<file path="src/rtl/axis_conv_input_packer.sv">
// axis_conv_input_packer
// Serial-to-parallel AXI-Stream packer. Collects ROWS consecutive pixel words
// (one per S beat) into a single wide M beat, framing a block of cols x cin wide
// beats and flagging the final one with tlast.
//
// Ports
//   aclk, areset              clock, synchronous active-high reset
//   start, cols_1, cin_1      block launch pulse and block geometry (sampled on start)
//   S_AXIS_tdata/tvalid/tready  narrow pixel stream in
//   M_AXIS_tdata[ROWS-1:0]      wide beat out, lane r = row r
//   M_AXIS_tvalid/tready/tlast  wide stream handshake and end-of-block flag
//   busy                      high from start accept until the final beat is taken
module axis_conv_input_packer #(
  parameter int unsigned DATA_WIDTH         = 16,
  parameter int unsigned CONV_UNITS         = 8,
  parameter int unsigned KERNEL_H_MAX       = 3,
  parameter int unsigned CIN_COUNTER_WIDTH  = 5,
  parameter int unsigned COLS_COUNTER_WIDTH = 10,
  localparam int unsigned ROWS              = CONV_UNITS + KERNEL_H_MAX - 1
) (
  input  logic                          aclk,
  input  logic                          areset,
  input  logic                          start,
  input  logic [COLS_COUNTER_WIDTH-1:0] cols_1,
  input  logic [CIN_COUNTER_WIDTH-1:0]  cin_1,
  input  logic [DATA_WIDTH-1:0]         S_AXIS_tdata,
  input  logic                          S_AXIS_tvalid,
  output logic                          S_AXIS_tready,
  output logic [DATA_WIDTH-1:0]         M_AXIS_tdata [ROWS-1:0],
  output logic                          M_AXIS_tvalid,
  input  logic                          M_AXIS_tready,
  output logic                          M_AXIS_tlast,
  output logic                          busy
);

  localparam int unsigned ROW_W = (ROWS > 1) ? $clog2(ROWS) : 1;

  typedef enum logic [1:0] {
    ST_IDLE  = 2'd0,
    ST_RUN   = 2'd1,
    ST_DRAIN = 2'd2
  } state_e;

  state_e                        state_q, state_d;
  logic [COLS_COUNTER_WIDTH-1:0] cols_1_q, cols_1_d;
  logic [CIN_COUNTER_WIDTH-1:0]  cin_1_q, cin_1_d;
  logic [ROW_W-1:0]              row_cnt_q, row_cnt_d;
  logic [CIN_COUNTER_WIDTH-1:0]  cin_cnt_q, cin_cnt_d;
  logic [COLS_COUNTER_WIDTH-1:0] col_cnt_q, col_cnt_d;
  logic [DATA_WIDTH-1:0]         pack_q [ROWS-2:0];
  logic [DATA_WIDTH-1:0]         pack_d [ROWS-2:0];
  logic [DATA_WIDTH-1:0]         out_q  [ROWS-1:0];
  logic [DATA_WIDTH-1:0]         out_d  [ROWS-1:0];
  logic                          tvalid_q, tvalid_d;
  logic                          tlast_q, tlast_d;
  logic                          busy_q, busy_d;

  logic row_last_c;
  logic cin_last_c;
  logic col_last_c;
  logic s_ready_c;
  logic s_hs_c;
  logic m_hs_c;

  // Final row of a wide beat may only be taken once the output register has room.
  assign row_last_c = (row_cnt_q == ROW_W'(ROWS - 1));
  assign cin_last_c = (cin_cnt_q == cin_1_q);
  assign col_last_c = (col_cnt_q == cols_1_q);
  assign s_ready_c  = (state_q == ST_RUN) && !(row_last_c && tvalid_q && !M_AXIS_tready);
  assign s_hs_c     = S_AXIS_tvalid && s_ready_c;
  assign m_hs_c     = tvalid_q && M_AXIS_tready;

  assign S_AXIS_tready = s_ready_c;
  assign M_AXIS_tdata  = out_q;
  assign M_AXIS_tvalid = tvalid_q;
  assign M_AXIS_tlast  = tlast_q;
  assign busy          = busy_q;

  // State and datapath registers.
  always_ff @(posedge aclk) begin
    if (areset) begin
      state_q   <= ST_IDLE;
      cols_1_q  <= '0;
      cin_1_q   <= '0;
      row_cnt_q <= '0;
      cin_cnt_q <= '0;
      col_cnt_q <= '0;
      pack_q    <= '{default: '0};
      out_q     <= '{default: '0};
      tvalid_q  <= 1'b0;
      tlast_q   <= 1'b0;
      busy_q    <= 1'b0;
    end else begin
      state_q   <= state_d;
      cols_1_q  <= cols_1_d;
      cin_1_q   <= cin_1_d;
      row_cnt_q <= row_cnt_d;
      cin_cnt_q <= cin_cnt_d;
      col_cnt_q <= col_cnt_d;
      pack_q    <= pack_d;
      out_q     <= out_d;
      tvalid_q  <= tvalid_d;
      tlast_q   <= tlast_d;
      busy_q    <= busy_d;
    end
  end

  // Next-state, counters, pack and output register loading.
  always_comb begin
    state_d   = state_q;
    cols_1_d  = cols_1_q;
    cin_1_d   = cin_1_q;
    row_cnt_d = row_cnt_q;
    cin_cnt_d = cin_cnt_q;
    col_cnt_d = col_cnt_q;
    pack_d    = pack_q;
    out_d     = out_q;
    tvalid_d  = tvalid_q;
    tlast_d   = tlast_q;

    // Beat consumed downstream; a same-edge reload below takes priority.
    if (m_hs_c) begin
      tvalid_d = 1'b0;
      tlast_d  = 1'b0;
    end

    unique case (state_q)
      ST_IDLE: begin
        if (start) begin
          state_d   = ST_RUN;
          cols_1_d  = cols_1;
          cin_1_d   = cin_1;
          row_cnt_d = '0;
          cin_cnt_d = '0;
          col_cnt_d = '0;
        end
      end

      ST_RUN: begin
        if (s_hs_c) begin
          if (row_last_c) begin
            for (int unsigned r = 0; r < ROWS - 1; r++) begin
              out_d[r] = pack_q[r];
            end
            out_d[ROWS-1] = S_AXIS_tdata;
            tvalid_d      = 1'b1;
            tlast_d       = cin_last_c && col_last_c;
            row_cnt_d     = '0;
            if (cin_last_c) begin
              cin_cnt_d = '0;
              if (col_last_c) begin
                col_cnt_d = '0;
                state_d   = ST_DRAIN;
              end else begin
                col_cnt_d = col_cnt_q + COLS_COUNTER_WIDTH'(1);
              end
            end else begin
              cin_cnt_d = cin_cnt_q + CIN_COUNTER_WIDTH'(1);
            end
          end else begin
            for (int unsigned r = 0; r < ROWS - 1; r++) begin
              if (row_cnt_q == ROW_W'(r)) begin
                pack_d[r] = S_AXIS_tdata;
              end
            end
            row_cnt_d = row_cnt_q + ROW_W'(1);
          end
        end
      end

      ST_DRAIN: begin
        if (m_hs_c && tlast_q) begin
          state_d = ST_IDLE;
        end
      end

      default: state_d = ST_IDLE;
    endcase

    busy_d = (state_d != ST_IDLE);
  end

endmodule
</file>
<file path="config.mk">
export PLATFORM = ihp-sg13g2
export DESIGN_NAME = axis_conv_input_packer
export DESIGN_NICKNAME = d
export VERILOG_FILES = /design/src/rtl/axis_conv_input_packer.sv
export SDC_FILE = /design/constraint.sdc
export NUM_CORES = 1
export LEC_CHECK = 0
export BUFFER_PORTS_ARGS = -buffer_cell sg13g2_buf_2
export CAP_MARGIN = 0
export CORE_MARGIN = 25
export CORE_UTILIZATION = 52
export DETAILED_ROUTE_END_ITERATION = 12
export PLACE_DENSITY_LB_ADDON = 0.3
export SLEW_MARGIN = 40
export SYNTH_ARGS = -nofsm -noshare
export SYNTH_HDL_FRONTEND = slang
export SYNTH_SLANG_ARGS = --single-unit
</file>
<file path="constraint.sdc">
create_clock -name aclk -period 1.2 [get_ports aclk]
set_input_delay 0.06 -clock aclk [delete_from_list [all_inputs] [get_ports aclk]]
set_output_delay 0.06 -clock aclk [all_outputs]
set_load 0.1 [all_outputs]
</file>
==> results of run 1 <==
==> stage by stage <==
step	util [%]	hold WS, ps	TNS, ps	area [um2]	cells
floorplan	-	166	-37.1	29900	1952
global placement	63.0	230	-159	32700	2262
detailed placement	63.0	235	-1510	32700	2262
CTS	68.7	7.16	-18.7	35700	2352
global route	75.0	31.2	-11050	38900	2377
finish	75.0	60.0	-588	38900	2377
==> power breakdown <==
| part | switching (mW) | internal [mW] |
|---|---|---|
| sequential | 0.0293 | 15.6 |
| clock | 3.34 | 6.33 |
| combinational | 0.599 | 0.273 |
| total | 3.97 | 22.2 |
==> routing by layer <==
metal,vias to the layer above,track usage [%]
Metal1,6732,-
Metal2,6092,26.0
Metal3,385,15.0
Metal4,8,0.188
Metal5,-,0
==> final cells by class <==
type,instances,area (um2)
Sequential cell,343,16800
Fill cell,2073,13000
Multi-Input combinational cell,1117,10500
Timing Repair Buffer,509,6690
Tie cell,343,2490
Clock buffer,57,2390
Inverter,7,38.1
Clock inverter,1,5.44
==> layout by cell type, fill, tap and decap left out, drive strengths merged, types with 4 or more instances in the layout <==
| master | n |
|---|---|
| a21oi | 338 |
| and2 | 4 |
| buf | 540 |
| dfrbpq | 343 |
| dlygate4sd3 | 26 |
| inv | 8 |
| nand2 | 652 |
| nand2b | 9 |
| nand3 | 16 |
| nand3b | 5 |
| nand4 | 5 |
| nor2 | 10 |
| nor2b | 6 |
| nor3 | 15 |
| nor4 | 9 |
| o21ai | 10 |
| or2 | 4 |
| tiehi | 343 |
| xnor2 | 6 |
| xor2 | 17 |
==> flip-flops by register name (all words and copies together) (netlist names) <==
signal         cells
M_AXIS_tdata     160
pack_q           144
col_cnt_q         10
cols_1_q          10
cin_1_q            5
cin_cnt_q          5
row_cnt_q          4
state_q            2
M_AXIS_tlast       1
M_AXIS_tvalid      1
busy               1
==> tightest hold or removal path: cells and delay by family <==
family,cells,cell delay [ps]
buf+inv,1,170
simple gates,1,60
compound gates,1,50
==> worst paths after layout <==
path                                       from  cells past startpoint                        endpoint
setup / recovery      row_cnt_q[1]$_SDFFE_PP0P_                      9   M_AXIS_tdata[73]$_SDFFE_PP0P_
hold / removal                  S_AXIS_tdata[9]                      3  M_AXIS_tdata[153]$_SDFFE_PP0P_
setup reg to reg      row_cnt_q[1]$_SDFFE_PP0P_                      9   M_AXIS_tdata[73]$_SDFFE_PP0P_
hold reg to reg   M_AXIS_tdata[86]$_SDFFE_PP0P_                      2   M_AXIS_tdata[86]$_SDFFE_PP0P_
==> kinds of logic after synthesis <==
family	after synthesis	share of synthesized area (%)
flip-flops	343	61.4
buffers and inverters	149	4.87
AND/OR/NAND/NOR	742	20.8
other	1	0.0265
AO/OA/AOI/OAI	352	11.7
XOR/XNOR	23	1.22
==> what timing repair did <==
item,4_1_cts,5_1_grt
hold buffers,25,1
resized for setup,21,479
hold endpoints to repair,35,1
endpoints found under the setup margin,82,309
setup buffers,7,26
pin swaps,7,93
==> results by stage, run 1 <==
Floorplan:
- 200 I/O pins were placed.
- Row generation in the floorplan step produced 60 rows.
- The effective utilization at floorplan is 52.7%.
- The overall die area is 78,100 um2.
- In this run the standard cell core region covers 51,900 um2.
- The die is 279 um tall.
- Tap insertion was completed with 0 tapcells.
- From left edge to right edge, the die measures 279 um.

Logic synthesis:
- The post-synthesis sequential area ratio is 61.4%.
- The flip-flop and latch count after synthesis is 343.
- In the synthesized netlist, the cells that appear most often are sg13g2_nand2_1 (650), sg13g2_dfrbpq_1 (343), sg13g2_a21oi_1 (337).
- The per-instance average area after synthesis is 17.0 um2.
- The mapped cell area is 27,400 um2.
- The most frequently used flop master after synthesis is sg13g2_dfrbpq_1.
- The fraction of post-synthesis cell area in the top cell type by area is 61.4%.
- The distinct cell type count after synthesis is 34.
- Yosys attributes the largest share of cell area to sg13g2_dfrbpq_1 (61%), sg13g2_nand2_1 (17%), sg13g2_a21oi_1 (11%), sg13g2_buf_1 (2.1%), sg13g2_buf_2 (1.5%).
- For this run, the number of Yosys warnings is 1.
- The synthesized design spends more area on one cell type than any other, namely sg13g2_dfrbpq_1.
- In the synthesized netlist, the number of instances is 1,610.
- Among all cell types in the netlist, the one instantiated most often is sg13g2_nand2_1.

Power:
- The power density relative to cell area is 672 nW/um2.
- For this design the static power due to leakage is 1140 nW.
- The peak supply drop is 10,900 uV.
- The total power draw is 26.2 mW.

Global route:
- The first global-routing pass estimated 91,800 um of wire.
- The via count of the first global-routing pass came to 13.1k.
- For this run, the total global-route usage over all layers was measured as 10.0%.
- The number of antenna violations at the first check in global routing came to 0.
- The largest net degree at the start of global routing is 9.
- The aggregate global routing overflow is 0.

Setup path:
- The kind of end point of the critical path is a flip-flop.
- The critical path data arrival time is 1440 ps.
- STA classifies the critical path startpoint as a flip-flop.
- Broken down by cell family, the worst path's largest delay share belongs to buffers and inverters.
- The delay of the slowest critical-path stage is 190 ps.
- Traced cell by cell, the critical path runs through or2_1, nor4_2, buf_2, buf_16, buf_16, buf_16, buf_16, nand2_1, a21oi_1.
- The largest individual stage delay along the critical path comes from the cell sg13g2_dfrbpq_2.
- The slack of the worst reg-to-reg path is -50 ps.
- Together, buffers and inverters on the worst path number 5.
- The most frequent cell on the critical path is sg13g2_buf_16.
- The required time of the critical path is 1390 ps.
- The type of the worst setup path is flip-flop to flip-flop.
- Along the worst path, the maximum fanout reaches 6.

Clock tree:
- The clock reaches the later pin of the worst-skew pair after 320 ps.
- The tree built by TritonCTS fans out to 343 sinks.
- The root buffer selected by CTS is sg13g2_buf_8.
- The number of clock buffers inserted by TritonCTS is 52.
- The maximum count of clock buffers along a single path is 3.
- CTS built an H-tree with a depth of 3.
- The clock transition at the registers of the reported paths is 30 ps.
- The clock tree from TritonCTS is done.

Placed design:
- At the end of routability-driven placement, the weighted congestion stood at 0.552.
- The count of input and output buffers is 199.
- The post-placement worst setup slack is -74.9 ps.
- The HPWL after detailed placement is 45,800 um.

Routing:
- After detailed routing, the average wire length per cell comes to 27.9 um.
- In the routed design, unresolved DRC markers number 0.
- The length of routed wiring on Metal2 is 36,700 um.
- The total number of vias is 13.2k.
- Detailed routing placed a total of 2870 um of wire on Metal4.
- Wire segments on Metal3 add up to 26,500 um in the final route.
- After the first detailed-routing iteration, the DRC count stood at 849.
- After detailed routing, the number of vias per cell comes to 5.56.
- The routed design has 66,300 um of wire.
- The detailed-routing iteration count for the pre-antenna-repair pass is 5.
- The count of nets left with antenna violations once routing finished came out at 0.
- The top routing layer in use is Metal5.

STA:
- The time the worst path needs with I/O delays and setup is 1250 ps.
- The total setup violations reported at the end of the flow is 50.
- The max-fanout violation count was 0.
- Setup repair after global routing could not meet its margin everywhere.
- The hold violation total from the final report is 0.
- The maximum clock frequency is 799 MHz.
- The number of max-slew violations in the final report was 0.
- On the final layout, the worst clock skew is 9.47 ps.
- For the pin with the worst max-slew slack, the measured transition is 252 ps.
- The worst slew slack as a fraction of its limit is 89.9%.
- The worst path uses 104% of the clock period.
- The minimum setup slack in the final design is -51.0 ps.

Cells and area:
- The share of post-route cells with drive strength above 1 is 30.2%.
- Compared with the post-synthesis result, the final layout area differs by 42.1%.
- The final-stage net count is 2,409.
- The repair_antennas step left the layout with diodes totalling 0.

Status:
- The flow ran to the end, but the final reports show violations.
- The checks that failed: setup timing.

Flow run:
- The count of maximum capacitance violations is 0.

Worst hold path:
- The worst min-delay path category is input pin to flip-flop.
(Power assumes the default switching activity.)
==> inputs of run 2 (changes only) <==
--- a/config.mk
+++ b/config.mk
@@ -8,7 +8,7 @@
 export BUFFER_PORTS_ARGS = -buffer_cell sg13g2_buf_2
 export CAP_MARGIN = 0
 export CORE_MARGIN = 25
-export CORE_UTILIZATION = 52
+export CORE_UTILIZATION = 57
 export DETAILED_ROUTE_END_ITERATION = 12
 export PLACE_DENSITY_LB_ADDON = 0.3
 export SLEW_MARGIN = 40
==> constraint.sdc (replaced) <==
create_clock -name aclk -period 1.4 [get_ports aclk]
set_input_delay 0.07 -clock aclk [delete_from_list [all_inputs] [get_ports aclk]]
set_output_delay 0.07 -clock aclk [all_outputs]
set_load 0.1 [all_outputs]
==> run 2 against run 1 <==
Against the previous run:
- the run now ends clean
- design area decreased by 9.4%
- die area decreased by 7.2%
- setup slack improved by 100 ps
- non-clock buffer count decreased by 49
- total power decreased by 15%
- flip-flop and latch count unchanged
- routed wire length decreased by 8.3%
- clock power decreased by 15%
- hold slack got worse by 41 ps
- critical endpoint is now M_AXIS_tdata[159]$_SDFFE_PP0P_
- largest cell class unchanged
- largest power group unchanged
==> results by stage, run 2 (same netlist as run 1, synthesis figures left out) <==
Setup path:
- Of all nets on the critical path, the largest fanout is 8.
- The end of the worst register-to-register path is M_AXIS_tdata[159]$_SDFFE_PP0P_.
- The kind of end point of the critical path is a flip-flop.
- Data arrives at the worst endpoint at 1540 ps.
- The type of the worst setup path is flip-flop to flip-flop.
- The startpoint identified for the worst register-to-register timing path is state_q[1]$_SDFF_PP0_.
- The most critical setup path has its startpoint at state_q[1]$_SDFF_PP0_.
- The slack of the worst reg-to-reg path is 50 ps.
- The largest single stage delay on the critical path is 200 ps.
- Walking the worst path, the cells encountered are nand3b_1, nor4_2, buf_4, buf_1, buf_2, nand2_1, a21oi_1.
- For the worst flop-to-flop path, the logic depth is 7.
- The worst setup path is launched from a flip-flop.
- The count of buffer and inverter cells on the critical path is 3.
- The cell type of the slowest stage on the worst timing path is sg13g2_dfrbpq_2.
- The critical path's top delay family is buffers and inverters.
- The required time of the critical path is 1590 ps.

Global route:
- The number of antenna violations at the first check in global routing is 0.
- Entering global routing, the biggest net connects 9 pins.
- The via count of the first global-routing pass is 12.9k.
- Global routing used 10.8% of the available tracks across all layers.
- The aggregate global routing overflow is 0.
- The first global-routing pass estimated 92,600 um of wire.

Floorplan:
- Pin placement for this block handled 200 I/O pins.
- After floorplanning, the core was divided into 57 placement rows.
- The die covers 72,500 um2.
- The floorplan step set the die width to 269 um.
- The core region is 47,100 um2.
- For this configuration, the core starts out at a cell density of 58.2%.
- The number of tap instances is 0.
- The vertical extent of the die is 269 um.

STA:
- Summed over all failing endpoints, the final setup total negative slack is 0 ps.
- The maximum clock frequency is 740 MHz.
- The max-fanout violation count was 0.
- The number of max-slew violations in the final report is 0.
- Setup violations remaining at the end of the flow were counted as 0.
- The worst slew slack as a fraction of its limit is 85.7%.
- After layout, the minimum clock period comes to 1350 ps.
- On the final layout, the worst clock skew is 11.7 ps.
- The minimum setup slack in the final design is 48.5 ps.
- The final worst-path cycle share is 96.5%.
- The hold violation total from the final report is 0.
- The actual transition at the worst max-transition pin is 358 ps.

Worst hold path:
- The worst hold path was traced through 3 stages.
- The worst hold path belongs to the class input pin to flip-flop.
- In this run the most critical hold path is launched from S_AXIS_tdata[6].
- The capture endpoint of the worst hold path is M_AXIS_tdata[150]$_SDFFE_PP0P_.

Power:
- The peak supply drop is 39,900 uV.
- The power density relative to cell area is 633 nW/um2.
- The reported leakage power is 960 nW.

Routing:
- The initial detailed-routing violation count is 721.
- The routed design uses 2530 um of Metal4 wire.
- In this run the remaining antenna-violating nets after routing total 0.
- The post-route DRC violation count is 0.
- The final routed wire length divided by cell count is 26.1 um.
- For this block, the routed nets add up to 60,700 um of wire.
- Routed signal wires occupy layers up through Metal5.
- The detailed-routing iteration count for the pre-antenna-repair pass is 4.
- The total number of vias is 12.8k.
- The length of routed wiring on Metal2 is 33,000 um.
- After detailed routing, the Metal3 layer carries 25,200 um of wire.
- The via density per instance is 5.51.

Clock tree:
- The root buffer selected by CTS is sg13g2_buf_8.
- The number of sinks on the clock net is 343.
- TritonCTS built the clock tree.
- The number of H-tree levels is 3.
- After clock tree synthesis, the clock-pin slew on the worst setup and hold paths is 30 ps.
- The later-pin clock latency in the skew report is 320 ps.
- The number of clock buffers added by TritonCTS is 52.
- Counting along the longest clock path gives a buffer depth of 3.

Cells and area:
- Registers take 16,800 um2.
- The final-stage net count is 2,360.
- The final standard cell utilization of the core is 75.0%.
- The multi-input combinational cells in the finished layout cover a total of 9260 um2.
- The number of antenna diodes in the final layout is 0.
- In the final layout, the share of cells above drive strength 1 is 14.8%.
- In the layout the commonest cells are sg13g2_nand2_1 (650), sg13g2_tiehi (343), sg13g2_dfrbpq_1 (341).
- The layout has 1,987 filler cells.
- After the flow finishes, the layout carries non-filler instances totaling 2,328.
- The layout overhead on the synthesized area is 28.8%.
- The commonest non-fill, non-tap cell in the layout is sg13g2_nand2_1.
- The post-route standard cell area excluding fillers is 35,300 um2.
- The flip-flop count of the largest register, all copies and words added is 160.

Placed design:
- The detailed-placement wirelength estimate is 46,200 um.
- The placed cell area is 32,200 um2.
- The instance count after placement with tap cells included is 2,226.
- Prior to clock tree synthesis, the placed netlist has a worst setup slack of -238 ps.
- The count of input and output buffers is 199.
- At the end of routability-driven placement, the weighted congestion stood at 0.533.

Status:
- The run finished with clean final reports.

Flow run:
- The count of maximum capacitance violations is 0.
[run 2: how the worst max path moves through the flow]
| stage | to | slack [ps] | cells after the start |
|---|---|---|---|
| CTS | M_AXIS_tdata[159]$_SDFFE_PP0P_ | 9 | 7 |
| finish | M_AXIS_tdata[159]$_SDFFE_PP0P_ | 50 | 7 |
| floorplan | M_AXIS_tdata[0]$_SDFFE_PP0P_ | 6 | 7 |
| global placement | col_cnt_q[6]$_SDFFE_PP0P_ | 40 | 7 |
| detailed placement | M_AXIS_tdata[6]$_SDFFE_PP0P_ | -240 | 9 |
| global route | col_cnt_q[9]$_SDFFE_PP0P_ | -20 | 7 |
[run 2: cell type report]
class / count / share of cell area [%]
Sequential cell: 343 / 47.6
Tie cell: 343 / 7.06
Timing Repair Buffer: 460 / 12.2
Clock buffer: 57 / 6.77
Inverter: 7 / 0.108
Multi-Input combinational cell: 1117 / 26.2
Clock inverter: 1 / 0.0154
[run 2: what timing repair did]
action | CTS | global route
endpoints found under the hold margin | 37 | 0
endpoints found under the setup margin | 35 | 224
pin swaps | 4 | 8
setup buffers | 7 | 11
gates resized for setup | 8 | 30
hold buffers | 27 | 0
[run 2: tightest hold or removal path, stage by stage]
cell	delay, ps
sg13g2_buf_2	130
sg13g2_nand2_1	50
sg13g2_a21oi_1	50
[run 2: per-layer routing]
layer | track usage (%) | vias up
Metal5 | 0 | -
Metal4 | 0.604 | 2
Metal3 | 16.0 | 328
Metal2 | 28.2 | 5897
Metal1 | - | 6605
[run 2: stage by stage]
step                power, mW  hold WS (ps)
floorplan                13.9           176
global placement         14.0           241
detailed placement       14.1           244
CTS                      22.3         0.297
global route             22.8          5.19
finish                   22.3          19.4
[run 2: power by group]
group          internal [mW]  total [mW]  switching [mW]
registers               13.4        13.4          0.0283
clock network           5.43        8.26            2.83
logic                  0.205       0.675           0.470
==> inputs of run 3 (changes only) <==
--- a/config.mk
+++ b/config.mk
@@ -10,6 +10,7 @@
 export CORE_MARGIN = 25
 export CORE_UTILIZATION = 57
 export DETAILED_ROUTE_END_ITERATION = 12
+export MAX_ROUTING_LAYER = Metal4
 export PLACE_DENSITY_LB_ADDON = 0.3
 export SLEW_MARGIN = 40
 export SYNTH_ARGS = -nofsm -noshare
==> run 3 against run 2 <==
Against the previous run:
- die area is the same
- total power hardly changed
- final cell count about the same
- clock power barely moved
- maximum frequency increased by 0.44%
- routed wire length is 0.16% higher
- register-to-register slack is essentially flat
- setup slack improved by 5.9 ps
- design area stayed put
- first-iteration DRC count is 0.55% lower
- combinational power about the same
==> results by stage, run 3 (same netlist as run 1, synthesis figures left out) <==
Status:
- The flow ran to the end, and the final reports show no timing, DRC or antenna violations.

STA:
- Based on the critical path, the design can be clocked at up to 743 MHz.
- The worst slew slack as a fraction of its limit is 85.5%.
- For the pin with the worst max-slew slack, the measured transition is 363 ps.
- The max-fanout violation count is 0.
- The hold violation total from the final report was 0.
- The total setup violations reported at the end of the flow is 0.
- The worst clock skew is 12.0 ps.
- The final worst-path cycle share is 96.1%.
- After layout, the minimum clock period comes to 1350 ps.
- The number of max-slew violations in the final report is 0.
- The worst hold-check slack is 16.3 ps.

Global route:
- For this run, global-route usage on Metal4 was measured as 0.604%.
- The Metal2 track utilization from global routing is 28.2%.
- Entering global routing, the biggest net connects 9 pins.
- The global routing stage identified its most utilized layer as Metal2.
- The via count of the first global-routing pass is 12.9k.
- Global routing consumed, over all layers together, 15.0% of the routing resources.
- The first global-routing pass estimated 93,000 um of wire.
- The Metal3 track utilization from global routing is 15.9%.
- The aggregate global routing overflow is 0.
- The number of antenna violations at the first check in global routing is 0.

Clock tree:
- CTS built an H-tree with a depth of 3.
- Clock-pin slew was measured on the worst setup and hold paths at 30 ps.
- The maximum count of clock buffers along a single path is 3.
- At the later pin of the worst-skew pair, clock insertion delay measures 320 ps.
- CTS placed an instance of sg13g2_buf_8 at the clock tree root.
- TritonCTS built the clock tree.
- The clock drives 343 sinks.
- The number of clock buffers added by TritonCTS is 52.

Setup path:
- The type of the worst setup path is flip-flop to flip-flop.
- The maximum fanout along the worst path is 6.
- STA classifies the critical path endpoint as a flip-flop.
- The required time of the critical path is 1590 ps.
- STA puts the critical path data arrival time at 1530 ps.
- The critical path startpoint category is a flip-flop.

Routing:
- The via density per instance is 5.51.
- The routed design has 60,800 um of wire.
- The first detailed-routing pass took 5 iterations.
- After detailed routing, the average wire length per cell comes to 26.1 um.
- The post-route DRC violation count is 0.
- The count of nets left with antenna violations once routing finished came out at 0.
- For this block, the initial DRC count from the detailed router was 717.
- The routed layout has 12.8k vias.

Floorplan:
- The floorplan step set the die height to 269 um.
- The overall die area is 72,500 um2.
- The effective utilization at floorplan is 58.2%.
- The number of rows created at floorplan is 57.
- The number of tap instances is 0.
- The floorplan core area is 47,100 um2.
- The die is 269 um wide.
- During I/O placement, the number of pins put on the boundary was 200.

Worst hold path:
- The worst min-delay path category is input pin to flip-flop.

Flow run:
- The count of maximum capacitance violations is 0.

Power:
- The power density relative to cell area is 633 nW/um2.
- In this run the static leakage power is 959 nW.
- IR analysis of the VDD net gives a maximum drop of 39,600 uV.

Placed design:
- During placement, the flow inserted port buffers numbering 199.
- The placed instances occupy a cell area of 32,200 um2.
- Once detailed placement completed, the half-perimeter wirelength came to 46,200 um.
- The final estimated routing congestion in global placement is 0.662.

Cells and area:
- In the final layout, the multi-input gates occupy 9260 um2.
- From synthesis to final layout, the design area changed by 28.8%.
- 0 antenna diodes ended up in the layout.
- The net count of the finished layout is 2,362.
- The post-route standard cell area excluding fillers is 35,300 um2.
- The commonest non-fill, non-tap cell in the layout is sg13g2_nand2_1.
- Leaving out fill and tap cells, the most frequent cells in the layout are sg13g2_nand2_1 (650), sg13g2_tiehi (343), sg13g2_dfrbpq_1 (341).
- After filler insertion, the fill cell instance count of the layout stands at 1,990.
- The sequential cell area in the final layout is 16,800 um2.
- The register with the most flip-flops in the layout has 160 of them.
- The share of post-route cells with drive strength above 1 is 14.8%.
==> run 3: path summary, 6_finish.rpt <==
| kind | startpoint | end | slack, ps | depth (start not counted) |
|---|---|---|---|---|
| max | state_q[1]$_SDFF_PP0_ | col_cnt_q[9]$_SDFFE_PP0P_ | 50 | 7 |
| min | S_AXIS_tdata[6] | M_AXIS_tdata[150]$_SDFFE_PP0P_ | 20 | 3 |
| max reg2reg | state_q[1]$_SDFF_PP0_ | col_cnt_q[9]$_SDFFE_PP0P_ | 50 | 7 |
| min reg2reg | pack_q[36]$_SDFFE_PP0P_ | M_AXIS_tdata[36]$_SDFFE_PP0P_ | 290 | 2 |
==> run 3: final cells by class <==
cell class | instances | share of cell area, %
flip-flops and latches | 343 | 47.6
inverters | 7 | 0.108
multi-input cells | 1117 | 26.2
repair buffers | 462 | 12.2
clock inverters | 1 | 0.0154
clock buffers | 57 | 6.77
tie cells | 343 | 7.06
==> run 3: through the flow <==
step | worst slack, ps | util, % | total power, mW | std cells | TNS, ps
finish | 54.4 | 75.0 | 22.3 | 2330 | 0
CTS | 8.96 | 74.5 | 22.3 | 2317 | 0
floorplan | 5.54 | - | 13.9 | 1952 | 0
global placement | 41.4 | 68.3 | 14.0 | 2224 | 0
detailed placement | -238 | 68.4 | 14.1 | 2226 | -1990
global route | -21.7 | 75.0 | 22.8 | 2330 | -97.1
==> run 3: timing repair <==
item | 4_1_cts | 5_1_grt
hold buffers | 27 | 0
setup buffers | 7 | 13
pin swaps | 4 | 8
resized for setup | 8 | 30
endpoints found under the hold margin | 37 | 0
setup endpoints to repair | 35 | 221
==> run 3: worst max-delay path, cell delays in order (launching register included) <==
cell	delay (ps)
sg13g2_dfrbpq_2	200
sg13g2_nand3b_1	180
sg13g2_nor4_2	190
sg13g2_buf_2	140
sg13g2_nor2_2	40
sg13g2_a21o_2	170
sg13g2_or4_1	210
sg13g2_a21oi_1	80
==> run 3: metal layers <==
metal / wire, um / up-vias
Metal4: 2550 / 0
Metal3: 25200 / 323
Metal2: 33100 / 5917
Metal5: 0 / -
Metal1: - / 6609
==> run 3: power by group <==
| group | internal (mW) | switching (mW) |
|---|---|---|
| registers | 13.4 | 0.0285 |
| logic | 0.206 | 0.471 |
| clock network | 5.43 | 2.84 |
